## config.mk

```make
export PLATFORM = ihp-sg13g2
export DESIGN_NAME = regfile_wb_arbiter
export DESIGN_NICKNAME = d
export VERILOG_FILES = /design/src/rtl/regfile_wb_arbiter.sv
export SDC_FILE = /design/constraint.sdc
export NUM_CORES = 1
export LEC_CHECK = 0
export BUFFER_PORTS_ARGS = -buffer_cell sg13g2_buf_2
export CAP_MARGIN = 20
export CORE_MARGIN = 24
export CORE_UTILIZATION = 59
export DETAILED_ROUTE_END_ITERATION = 6
export MAX_ROUTING_LAYER = Metal4
export PLACE_DENSITY_LB_ADDON = 0.05
export SKIP_LAST_GASP = 1
export SLEW_MARGIN = 20
export SYNTH_ARGS = -nofsm -noshare
export SYNTH_HDL_FRONTEND = slang
export SYNTH_SLANG_ARGS = --single-unit
```

## constraint.sdc

```tcl
create_clock -name clk -period 2.3 [get_ports clk]
set_input_delay 0.46 -clock clk [delete_from_list [all_inputs] [get_ports clk]]
set_output_delay 0.46 -clock clk [all_outputs]
set_load 0.01 [all_outputs]
```

## src/rtl/regfile_wb_arbiter.sv

```systemverilog
// regfile_wb_arbiter: arbitrates the register-file write port between two writeback paths and tracks pending port-1 writes
module regfile_wb_arbiter #(
  parameter int MAX_STARVE = 4
) (
  input  logic        clk,
  input  logic        clrn,
  input  logic        p0_valid,
  input  logic [4:0]  p0_addr,
  input  logic [31:0] p0_data,
  output logic        p0_ready,
  input  logic        p1_valid,
  input  logic [4:0]  p1_addr,
  input  logic [31:0] p1_data,
  output logic        p1_ready,
  input  logic        claim_en,
  input  logic [4:0]  claim_addr,
  input  logic [4:0]  qa_addr,
  input  logic [4:0]  qb_addr,
  output logic        qa_busy,
  output logic        qb_busy,
  output logic        wEN,
  output logic [4:0]  w_addr,
  output logic [31:0] busW,
  output logic        sb_err
);
  localparam logic [3:0] maxStarve = 4'(MAX_STARVE);
  logic [31:0] scoreBoard, scoreBoardNext;
  logic [3:0]  starveCnt;
  logic        force1, p0Xfer, p1Xfer, anyXfer;
  logic [4:0]  xferAddr;
  logic [31:0] xferData;
  // grant selection, hazard queries and next scoreboard image
  always_comb begin
    force1 = p1_valid && (starveCnt == maxStarve);
    p1_ready = !clrn && p1_valid && (force1 || !p0_valid);
    p0_ready = !clrn && p0_valid && !p1_ready;
    p0Xfer = p0_valid && p0_ready;
    p1Xfer = p1_valid && p1_ready;
    anyXfer = p0Xfer || p1Xfer;
    xferAddr = p1Xfer ? p1_addr : p0_addr;
    xferData = p1Xfer ? p1_data : p0_data;
    qa_busy = (qa_addr != 5'd0) && scoreBoard[qa_addr];
    qb_busy = (qb_addr != 5'd0) && scoreBoard[qb_addr];
    scoreBoardNext = scoreBoard;
    if (p1Xfer) scoreBoardNext[p1_addr] = 1'b0;
    if (claim_en && claim_addr != 5'd0) scoreBoardNext[claim_addr] = 1'b1;
  end
  // output register, starvation counter, scoreboard and sticky error
  always_ff @(posedge clk) begin
    if (clrn) begin
      wEN <= 1'b0;
      w_addr <= 5'd0;
      busW <= 32'd0;
      sb_err <= 1'b0;
      scoreBoard <= 32'd0;
      starveCnt <= 4'd0;
    end else begin
      wEN <= anyXfer && xferAddr != 5'd0;
      if (anyXfer) begin
        w_addr <= xferAddr;
        busW <= xferData;
      end
      starveCnt <= (!p1_valid || p1Xfer) ? 4'd0 : (p0Xfer && starveCnt != maxStarve) ? starveCnt + 4'd1 : starveCnt;
      scoreBoard <= scoreBoardNext;
      if (p1Xfer && p1_addr != 5'd0 && !scoreBoard[p1_addr]) sb_err <= 1'b1;
    end
  end
endmodule

```

## ihp-sg13g2_excerpts/config.mk

```make
# Some lines of ihp-sg13g2/config.mk
# A value set with ?= is a default, which the design's own settings replace.
export DONT_USE_CELLS += \
sg13g2_lgcp_1 \
sg13g2_sighold \
sg13g2_slgcp_1 \
sg13g2_dfrbp_2
export IO_PLACER_V ?= Metal2
export IO_PLACER_H ?= Metal3
export CORE_MARGIN ?= 17.5
export PLACE_DENSITY ?= 0.65
export MIN_ROUTING_LAYER    ?= Metal2
export MAX_ROUTING_LAYER    ?= Metal5
```

## ihp-sg13g2_excerpts/tech.lef

```lef
# Some lines of ihp-sg13g2/lef/sg13g2_tech.lef
LAYER Metal1
  TYPE ROUTING ;
  DIRECTION HORIZONTAL ;
  PITCH 0.42 ;
  WIDTH 0.16 ;
END Metal1
LAYER Metal2
  TYPE ROUTING ;
  DIRECTION VERTICAL ;
  PITCH 0.48 ;
  WIDTH 0.20 ;
END Metal2
LAYER Metal3
  TYPE ROUTING ;
  DIRECTION HORIZONTAL ;
  PITCH 0.42 ;
  WIDTH 0.20 ;
END Metal3
LAYER Metal4
  TYPE ROUTING ;
  DIRECTION VERTICAL ;
  PITCH 0.48 ;
  WIDTH 0.20 ;
END Metal4
LAYER Metal5
  TYPE ROUTING ;
  DIRECTION HORIZONTAL ;
  PITCH 0.42 ;
  WIDTH 0.20 ;
END Metal5
# Some lines of ihp-sg13g2/lef/sg13g2_stdcell.lef
SITE CoreSite
  CLASS CORE ;
  SIZE 0.48 BY 3.78 ;
END CoreSite
```

## ihp-sg13g2_excerpts/setRC.tcl

```tcl
# Some lines of ihp-sg13g2/setRC.tcl
# kohm/um and pF/um, for estimates until the routed wires are extracted.
set_layer_rc -layer Metal2 -resistance 2.53519E-03 -capacitance 1.69121E-04
set_layer_rc -layer Metal3 -resistance 1.54329E-03 -capacitance 1.82832E-04
set_layer_rc -layer Metal4 -resistance 6.31424E-04 -capacitance 1.66454E-04
set_layer_rc -layer Metal5 -resistance 6.84051E-04 -capacitance 8.57431E-05
set_wire_rc -signal -resistance 2.07259E-03 -capacitance 1.73072E-04
set_wire_rc -clock -resistance 2.48603E-03 -capacitance 1.44812E-04
```

## ihp-sg13g2_excerpts/cells.lib

```liberty
/* An excerpt, not the whole library; the values are those that the flow read. It holds, for a
   selection of cell families, the type with the most total area after synthesis of run 1. It also
   covers part of the worst setup path after synthesis of run 1. Delay tables are given for some
   arcs of that path. Where several tables fit an arc's edges, the slowest sets its delay; tables
   that set no delay on this path are left out. Everything else is left out. */
/* ihp-sg13g2/lib/sg13g2_stdcell_typ_1p20V_25C.lib */
library (sg13g2_stdcell_typ_1p20V_25C) {
  delay_model : table_lookup;
  capacitive_load_unit (1,pf);
  leakage_power_unit : "1pW";
  time_unit : "1ns";
  voltage_unit : "1V";
  nom_temperature : 25;
  nom_voltage : 1.2;
  operating_conditions (sg13g2_stdcell_typ_1p20V_25C) {
    process : 1;
    temperature : 25;
    voltage : 1.2;
  }
  lu_table_template (TIMING_DELAY_7x7ds1) {
    variable_1 : input_net_transition;
    variable_2 : total_output_net_capacitance;
  }
  cell (sg13g2_buf_2) {
    area : 9.072;
    pin (X) {
      direction : "output";
      function : "A";
      timing () {
        related_pin : "A";
        timing_sense : positive_unate;
        timing_type : combinational;
        cell_rise (TIMING_DELAY_7x7ds1) {
          index_1 ("0.0186, 0.0966, 0.174, 0.3294, 0.6408, 1.263, 2.5074");
          index_2 ("0.001, 0.0468, 0.078, 0.1296, 0.216, 0.36, 0.6");
          values ( \
            "0.0560683, 0.126202, 0.169967, 0.241918, 0.362315, 0.562233, 0.895548", \
            "0.0935084, 0.164723, 0.20844, 0.280341, 0.400506, 0.601202, 0.934418", \
            "0.117733, 0.190429, 0.234213, 0.306203, 0.42641, 0.626761, 0.960431", \
            "0.152792, 0.229717, 0.272788, 0.344359, 0.46425, 0.664215, 0.997503", \
            "0.200937, 0.287749, 0.330368, 0.401223, 0.520785, 0.719891, 1.05289", \
            "0.26609, 0.368462, 0.411913, 0.48229, 0.601108, 0.800279, 1.13212", \
            "0.354724, 0.48041, 0.528316, 0.600564, 0.719995, 0.917843, 1.24889" \
          );
        }
      }
    }
    pin (A) {
      direction : "input";
      capacitance : 0.00261926;
      rise_capacitance : 0.002663;
      fall_capacitance : 0.00257552;
    }
  }
  cell (sg13g2_dfrbpq_1) {
    area : 48.9888;
    cell_leakage_power : 510.516;
    pin (Q) {
      direction : "output";
      function : "IQ";
    }
    pin (CLK) {
      direction : "input";
      capacitance : 0.00276968;
      rise_capacitance : 0.00296935;
      fall_capacitance : 0.00253673;
    }
    pin (D) {
      direction : "input";
      capacitance : 0.00141962;
      rise_capacitance : 0.00140953;
      fall_capacitance : 0.00142972;
    }
    pin (RESET_B) {
      direction : "input";
      capacitance : 0.00508666;
      rise_capacitance : 0.00509659;
      fall_capacitance : 0.00507838;
    }
    ff (IQ,IQN) {
      clear : "RESET_B'";
      clocked_on : "CLK";
      next_state : "D";
    }
  }
  cell (sg13g2_inv_1) {
    area : 5.4432;
    pin (Y) {
      direction : "output";
      function : "!(A)";
      timing () {
        related_pin : "A";
        timing_sense : negative_unate;
        timing_type : combinational;
        cell_fall (TIMING_DELAY_7x7ds1) {
          index_1 ("0.0186, 0.0966, 0.174, 0.3294, 0.6408, 1.263, 2.5074");
          index_2 ("0.001, 0.0234, 0.039, 0.0648, 0.108, 0.18, 0.3");
          values ( \
            "0.0198838, 0.0721482, 0.106608, 0.163526, 0.258838, 0.417664, 0.68239", \
            "0.0396842, 0.11785, 0.155482, 0.21366, 0.309006, 0.467732, 0.732414", \
            "0.0504068, 0.151895, 0.196172, 0.259858, 0.357974, 0.517016, 0.781368", \
            "0.0639681, 0.20284, 0.259958, 0.33725, 0.447722, 0.613551, 0.87889", \
            "0.0825663, 0.278092, 0.355484, 0.457674, 0.59548, 0.788178, 1.07181", \
            "0.10692, 0.382434, 0.493138, 0.633677, 0.820791, 1.06594, 1.40599", \
            "0.138582, 0.518518, 0.678865, 0.883179, 1.1421, 1.4823, 1.92415" \
          );
        }
      }
    }
    pin (A) {
      direction : "input";
      capacitance : 0.00286745;
      rise_capacitance : 0.0029192;
      fall_capacitance : 0.00281571;
    }
  }
  cell (sg13g2_mux2_1) {
    area : 18.144;
    cell_leakage_power : 246.339;
    pin (X) {
      direction : "output";
      function : "(!S*A0)+(S*A1)";
    }
    pin (A0) {
      direction : "input";
      capacitance : 0.00278055;
      rise_capacitance : 0.00282301;
      fall_capacitance : 0.00273808;
    }
    pin (A1) {
      direction : "input";
      capacitance : 0.00288461;
      rise_capacitance : 0.0029269;
      fall_capacitance : 0.00284232;
    }
    pin (S) {
      direction : "input";
      capacitance : 0.00505031;
      rise_capacitance : 0.00509659;
      fall_capacitance : 0.00500403;
    }
  }
  cell (sg13g2_mux4_1) {
    area : 38.1024;
    pin (X) {
      direction : "output";
      function : "(A0*(!S0*!S1))+(A1*(S0*!S1))+(A2*(!S0*S1))+(A3*(S0*S1))";
      timing () {
        related_pin : "S0";
        timing_sense : negative_unate;
        timing_type : combinational;
        when : "(A2 * !A3 * S1)";
        cell_fall (TIMING_DELAY_7x7ds1) {
          index_1 ("0.0186, 0.0966, 0.174, 0.3294, 0.6408, 1.263, 2.5074");
          index_2 ("0.001, 0.0234, 0.039, 0.0648, 0.108, 0.18, 0.3");
          values ( \
            "0.194835, 0.275779, 0.316005, 0.376246, 0.473544, 0.633285, 0.898353", \
            "0.234428, 0.315231, 0.355565, 0.416041, 0.513167, 0.672991, 0.938279", \
            "0.259685, 0.3404, 0.380296, 0.440952, 0.538142, 0.697789, 0.963171", \
            "0.296848, 0.377372, 0.417106, 0.477745, 0.574825, 0.734406, 0.999884", \
            "0.352369, 0.433161, 0.472763, 0.533236, 0.630368, 0.789764, 1.05485", \
            "0.432988, 0.514317, 0.554269, 0.61458, 0.711835, 0.871289, 1.13639", \
            "0.545097, 0.628162, 0.66899, 0.729649, 0.827378, 0.987331, 1.25271" \
          );
        }
      }
    }
    pin (A0) {
      direction : "input";
      capacitance : 0.0027824;
      rise_capacitance : 0.00282588;
      fall_capacitance : 0.00273892;
    }
    pin (A1) {
      direction : "input";
      capacitance : 0.00275974;
      rise_capacitance : 0.00280055;
      fall_capacitance : 0.00271894;
    }
    pin (A2) {
      direction : "input";
      capacitance : 0.00278105;
      rise_capacitance : 0.0028228;
      fall_capacitance : 0.0027393;
    }
    pin (A3) {
      direction : "input";
      capacitance : 0.00284281;
      rise_capacitance : 0.00288339;
      fall_capacitance : 0.00280222;
    }
    pin (S0) {
      direction : "input";
      capacitance : 0.00824878;
      rise_capacitance : 0.00983066;
      fall_capacitance : 0.0066669;
    }
    pin (S1) {
      direction : "input";
      capacitance : 0.00501805;
      rise_capacitance : 0.0050733;
      fall_capacitance : 0.0049628;
    }
  }
  cell (sg13g2_nor2b_1) {
    area : 9.072;
    cell_leakage_power : 130.258;
    pin (Y) {
      direction : "output";
      function : "!(A+!B_N)";
    }
    pin (A) {
      direction : "input";
      capacitance : 0.00292348;
      rise_capacitance : 0.00299738;
      fall_capacitance : 0.00284958;
    }
    pin (B_N) {
      direction : "input";
      capacitance : 0.00226593;
      rise_capacitance : 0.00229613;
      fall_capacitance : 0.00223574;
    }
  }
  cell (sg13g2_o21ai_1) {
    area : 9.072;
    cell_leakage_power : 126.64;
    pin (Y) {
      direction : "output";
      function : "!((A1+A2)*B1)";
    }
    pin (A1) {
      direction : "input";
      capacitance : 0.00337155;
      rise_capacitance : 0.00346418;
      fall_capacitance : 0.00327892;
    }
    pin (A2) {
      direction : "input";
      capacitance : 0.0033406;
      rise_capacitance : 0.00352754;
      fall_capacitance : 0.00315366;
    }
    pin (B1) {
      direction : "input";
      capacitance : 0.00320963;
      rise_capacitance : 0.00329962;
      fall_capacitance : 0.00311964;
    }
  }
}
```

**Cells and area after synthesis of run 1, for the excerpt's cell types**

Instances and area:

| library cell | number | total area (µm²) |
|---|---|---|
| dfrbpq_1 | 75 | 3674.2 |
| mux2_1 | 70 | 1270.1 |
| mux4_1 | 21 | 800.2 |
| o21ai_1 | 42 | 381.0 |
| nor2b_1 | 40 | 362.9 |
| buf_2 | 10 | 90.7 |
| inv_1 | 5 | 27.2 |
| types not in the excerpt (30) | 207 | 2184.4 |
| total | 470 | 8790.6 |

**Cell delays on the worst setup path before layout of run 1**

No wires, ideal clock.

- Kind: input port to output port
- Input arrival: 0.4600 ns

Arc by arc:

| library cell | arc | edge in and out | input slew (ns) | fanout | output load (pF) | arc delay (ns) |
|---|---|---|---|---|---|---|
| buf_2 | A->X | rise->rise | 0.0000 | 9 | 0.0583 | 0.1332 |
| mux4_1 | S0->X | rise->fall | 0.1273 | 1 | 0.0030 | 0.2518 |
| a22oi_1 | A2->Y | fall->rise | 0.0394 | 1 | 0.0031 | 0.0819 |
| nand4_1 | D->Y | rise->fall | 0.0693 | 1 | 0.0030 | 0.1162 |
| a22oi_1 | A2->Y | fall->rise | 0.0744 | 1 | 0.0029 | 0.0943 |
| inv_1 | A->Y | rise->fall | 0.0723 | 1 | 0.0100 | 0.0617 |

- Data arrival time: 1.1990 ns
- Required time: 1.8400 ns
- Slack: 0.6410 ns

==> impl_metrics.ini, run 1 <==
[critical_path]
crit_type = in2out
critPathCaptureType = output port
slowest_delay_ns = 0.25
path_buf_inv = 3
cp-start-kind = input port
critical_path_arrival_ns = 1.42
crit_fanout = 8
crit_chain = buf_2, buf_1, mux4_1, mux4_1, mux2_1, buf_2
slowest_stage = mux4_1
critical-path-top-delay-family = multiplexers
cp.required_ns = 1.84

[timing]
holdWs_ns = 0.2928
setup_violations = 0
final_hold_viol_count = 0
layout_min_cycle_time_ns = 1.878
setup-tns-final_ns = 0
drv_fanout = 1
worst_pin_slew_ns = 0.4237
finalClockSkew_ns = 0.006284
slew_violations = 0
fin_ws_ns = 0.4216
clock.fmax_mhz = 532.4
rsz0062_at_grt = no
min_period_over_period = 0.8167
relSlewSlack = 0.8310

[clock_network]
clk_pin_slew_worst_paths_ns = 0.03
holdBufCountCts = 0
post_cts_resized = 0
cts_made_buffers = 17
clkSinkCount = 75
cts_root_buf = buf_4
cts_tree = built
htreeDepth = 4
clock_latency_ns = 0.33
postCtsSetupBuffers = 0
cts_buffer_depth = 2

[detailed_routing]
ant_nets = 0
drc_errors = 0
wl_mm = 20.03
viasPerCell = 5.901
wl_metal4_mm = 1.070
wl_metal2_mm = 10.24
drt_iter0_drc = 327
first_pass_iters = 4
wl_metal3_mm = 8.721
vias = 4119
wl_per_cell_microns = 28.70

[die]
die_area_sq_um = 28920
initial_utilization = 0.6153
core_sq_um = 14290
ios = 137
dieWidth_microns = 170.1
rows = 31
die_y_microns = 170.1
taps = 0

[placement]
dpl.hpwl_mm = 16.37
port_buffers = 136
pre_cts_ws_ns = 0.4253
finalWeightedCongestion = 0.7741

[global_route]
grt_pass1_vias = 4212
grtUsagemetal2 = 0.2410
grt_pass1_wl_mm = 30.05
grt-busiest-layer = Metal2
grt.metal4_usage = 0.003587
grt_util_metal3 = 0.1395
grt.total_usage = 0.1290
overflow = 0
grt_start_max_net_pins = 17
antenna_found_initial = 0

[synth]
yosys_warnings = 1
avgSynthCellArea_sq_um = 18.70
synth_area_leader_cell = dfrbpq_1
synth_seq_area_share = 0.4180
synth.distinct_cells = 37
ys.flop_type = dfrbpq_1
netlist.area_leader.share = 0.4180
syn_area_sq_um = 8791
synth_cells = 470
yosysMostFrequentCell = dfrbpq_1
synthTopCellsByCount = dfrbpq_1 (75), mux2_1 (70), nand2_1 (47), o21ai_1 (42), nor2b_1 (40)
ys_ff_latch = 75
synth_area_leaders = dfrbpq_1 (42%), mux2_1 (14%), mux4_1 (9.1%), o21ai_1 (4.3%), nor2b_1 (4.1%)

[layout]
post-route-util = 0.7421
finalNetCount = 789
diodes = 0
drive_above_1_share = 0.2393
synthToLayoutAreaGrowth_pct = 20.60

[power_and_ir_drop]
p_leak_nw = 291.1
peakVddDrop_v = 0.004364
cellPowerDensity_nw_per_um2 = 297.2

[job]
maxCapViolCount = 0

[status]
status = complete, but fails checks
violations = max-fanout violations

[hold_path]
hold_path_class = reg2reg
## cell families (layout without fill, tap and decap cells)
logic type,after synthesis,after routing,synth area share
flops,75,75,0.4180
simple gates,164,164,0.1616
other cells,1,75,0.0008256
compound gates,86,86,0.09245
xor+xnor,3,3,0.004954
buf+inv,50,204,0.08669
mux,91,91,0.2355
## registers in the layout, summed over array words and instances, names as in the netlist
register and flops:
starveCnt 4, busW 32, scoreBoard 32, sb_err 1, wEN 1, w_addr 5
## cell usage in the layout (no fill, tap or decap), drive strengths merged, types with 4 or more instances in the layout
cell    instances
a21oi          36
a22oi           4
mux2           70
inv            14
nor2           23
nor2b          42
dfrbpq         75
nand2          48
mux4           21
nor3           10
buf           190
nand3          17
and3            6
o21ai          42
tiehi          75
nand4           6
nand2b          6
## per-layer routing
layer   vias to the layer above  share of wire
Metal1                     2121              -
Metal4                        0          0.053
Metal5                        -              0
Metal3                      144           0.44
Metal2                     1854           0.51
## path summary, 6_finish.rpt
path                       from             to  slack (ns)  cells after the start
setup / recovery     qa_addr[0]        qa_busy        0.42                      6
hold / removal    scoreBoard[0]  scoreBoard[0]        0.29                      2
setup reg to reg   starveCnt[0]       busW[14]        0.96                      7
hold reg to reg   scoreBoard[0]  scoreBoard[0]        0.29                      2
## layout make-up
cell class | count | area (sq um)
Clock buffer | 17 | 391.9
Clock inverter | 5 | 27.22
Fill cell | 668 | 3685
Inverter | 9 | 97.98
Multi-Input combinational cell | 344 | 4347
Sequential cell | 75 | 3674
Tie cell | 75 | 544.3
Timing Repair Buffer | 173 | 1519
## through the flow
stage               instance area [sq um]  total power, mW  instances
global placement                    10180            2.277        676
global route                        10600            3.259        698
detailed placement                  10180            2.285        676
CTS                                 10600            3.165        698
floorplan                            9328            2.154        544
finish                              10600            3.151        698
## tightest hold or removal path, stage by stage, from the launching register on
cell and delay [ns]:
dfrbpq_1 0.19, nand2_1 0.04, a21oi_1 0.03
## where the power goes
group,internal [mW],switching [mW]
combinational,0.222,0.183
clock,0.530,0.349
sequential,1.84,0.0225
total,2.60,0.554
(Power assumes the default switching activity.)
==> run 2: changes to the inputs <==
--- a/config.mk
+++ b/config.mk
@@ -5,10 +5,11 @@
 export SDC_FILE = /design/constraint.sdc
 export NUM_CORES = 1
 export LEC_CHECK = 0
+export ABC_AREA = 1
 export BUFFER_PORTS_ARGS = -buffer_cell sg13g2_buf_2
 export CAP_MARGIN = 20
 export CORE_MARGIN = 24
-export CORE_UTILIZATION = 59
+export CORE_UTILIZATION = 49
 export DETAILED_ROUTE_END_ITERATION = 6
 export MAX_ROUTING_LAYER = Metal4
 export PLACE_DENSITY_LB_ADDON = 0.05
==> constraint.sdc (replaced) <==
create_clock -name clk -period 1.7 [get_ports clk]
set_input_delay 0.34 -clock clk [delete_from_list [all_inputs] [get_ports clk]]
set_output_delay 0.34 -clock clk [all_outputs]
set_load 0.01 [all_outputs]
==> impl_metrics.ini, run 2 <==
[status]
status = complete, but fails checks
violations = max-fanout violations

[layout]
finalNetCount = 973
synthToLayoutAreaGrowth_pct = 26.05
post-route-util = 0.6315
reg.largest.list = busW: 32 flops, scoreBoard: 32 flops, w_addr: 5 flops
diodes = 0
fillers = 961
layout_commonest_cell = nand2_1
stdcell_count = 882
drive_above_1_share = 0.1961
layout_common_cells = nand2_1 (144), buf_2 (140), a21oi_1 (104)

[critical_path]
critPathCaptureType = output port
crit_type = reg2out
slowest_delay_ns = 0.21
crit_top_cell = buf_2
crit_fanout = 8
cp.required_ns = 1.36
crit_chain = nor2_2, nand3_1, nand2_1, nand2_2, inv_4, buf_2, nor2_1, buf_2
cp-start-kind = flop
slowest_stage = dfrbpq_1
critical_path_arrival_ns = 1.23

[die]
die_area_sq_um = 32030
ios = 137
core_sq_um = 16780
initial_utilization = 0.5010
taps = 0
rows = 34
die_y_microns = 179.0
dieWidth_microns = 179.0

[synth]
synth_area_leaders = dfrbpq_1 (44%), nand2_1 (12%), a21oi_1 (11%), o21ai_1 (7.3%), a22oi_1 (4.1%)
synthTopCellsByCount = nand2_1 (144), a21oi_1 (104), dfrbpq_1 (75), o21ai_1 (68), inv_1 (51)
synth.distinct_cells = 23
avgSynthCellArea_sq_um = 13.09
synth_compound_area_frac = 0.2270
synth_xor_area_frac = 0
ys_ff_latch = 75
synth_area_leader_cell = dfrbpq_1
synthSimpleGateAreaFrac = 0.2519
muxShareOfSynthArea = 0
yosysMostFrequentCell = nand2_1
netlist.area_leader.share = 0.4371
yosys_warnings = 1
synth_cells = 642
synth_seq_area_share = 0.4371
syn_area_sq_um = 8406
ys.flop_type = dfrbpq_1
synth_comb_area_leader = simple AND/OR/NAND/NOR gates

[clock_network]
cts_tree = built
clock_latency_ns = 0.33
cts_made_buffers = 17
holdBufCountCts = 0
cts_buffer_depth = 2
clkSinkCount = 75
clk_pin_slew_worst_paths_ns = 0.03
postCtsSetupBuffers = 0
cts_root_buf = buf_4
htreeDepth = 4

[detailed_routing]
first_pass_iters = 4
wl_per_cell_microns = 25.40
ant_nets = 0
vias = 4996
wl_mm = 22.41
drt_iter0_drc = 288
viasPerCell = 5.664
drc_errors = 0

[timing]
relSlewSlack = 0.8179
setup_violations = 0
fin_ws_ns = 0.1333
rsz0062_at_grt = yes
clock.fmax_mhz = 638.3
layout_min_cycle_time_ns = 1.567
drv_fanout = 1
final_hold_viol_count = 0
finalClockSkew_ns = 0.003783
slew_violations = 0
min_period_over_period = 0.9216
holdWs_ns = 0.1785
worst_pin_slew_ns = 0.4567

[power_and_ir_drop]
peakVddDrop_v = 0.009692
p_leak_nw = 426.3
cellPowerDensity_nw_per_um2 = 402.1
p_total_mw = 4.261

[hold_path]
hold_path_class = in2reg

[placement]
pre_cts_ws_ns = 0.1596
placed_cells = 860
finalWeightedCongestion = 0.6676
port_buffers = 136
dpl.hpwl_mm = 18.61

[job]
maxCapViolCount = 0

[global_route]
grt_pass1_vias = 4968
antenna_found_initial = 0
overflow = 0
grt_start_max_net_pins = 17
grt.total_usage = 0.1293
grt_pass1_wl_mm = 33.25
## run 2: cell types whose count changed after synthesis, moves of 24 or more
| cell | previous run | this run |
|---|---|---|
| nor2_1 | 21 | 45 |
| nor2b_1 | 40 | 12 |
| a22oi_1 | 4 | 32 |
| a21oi_1 | 35 | 104 |
| mux2_1 | 70 | 0 |
| inv_1 | 5 | 51 |
| nand2_1 | 47 | 144 |
| o21ai_1 | 42 | 68 |
## run 2: cell families after synthesis
logic type | after synthesis
AND/OR/NAND/NOR | 268
AO/OA/AOI/OAI | 204
buffers and inverters | 94
flip-flops | 75
other | 1
## run 2: worst paths after layout
| path | from | to | slack [ns] | cells after the start |
|---|---|---|---|---|
| hold reg to reg | sb_err | sb_err | 0.31 | 2 |
| setup reg to reg | starveCnt[0] | busW[11] | 0.45 | 9 |
| setup / recovery | starveCnt[0] | p0_ready | 0.13 | 8 |
| hold / removal | p0_data[8] | busW[8] | 0.18 | 3 |
## run 2: stage by stage
stage / setup TNS (ns) / instance area, sq um
6_report: 0 / 10600
5_1_grt: -0.01410 / 10600
2_1_floorplan: 0 / 8943
3_3_place_gp: 0 / 10170
4_1_cts: 0 / 10590
3_5_place_dp: 0 / 10170
## run 2: routing by layer
metal	global-route usage	wire [microns]	share of wire
Metal4	0.0004285	838	0.037
Metal5	-	0	0
Metal3	0.1503	9945	0.44
Metal2	0.2308	11620	0.52
## run 2: layout make-up
| cell class | instances | area [sq um] | area share |
|---|---|---|---|
| clock buffer | 17 | 391.9 | 0.03699 |
| sequential | 75 | 3674 | 0.3467 |
| multi-input combinational | 472 | 4026 | 0.3800 |
| inverter | 54 | 303.0 | 0.02860 |
| timing repair buffer | 184 | 1629 | 0.1538 |
| clock inverter | 5 | 27.22 | 0.002568 |
| tie | 75 | 544.3 | 0.05137 |
## run 2: timing repair
item,CTS,global route
setup endpoints to repair,0,2
gates resized for setup,0,2
endpoints found under the hold margin,0,0
## run 2: worst max-delay path: cells and delay by family, from the launching register on
family | cells | cell delay [ns]
buf+inv | 3 | 0.30
simple gates | 5 | 0.39
flops | 1 | 0.21
## run 2: where the power goes
group	total [mW]	internal, mW	switching [mW]
Combinational	0.515	0.214	0.301
Clock	1.20	0.717	0.478
Sequential	2.55	2.51	0.0409
Total	4.26	3.44	0.820
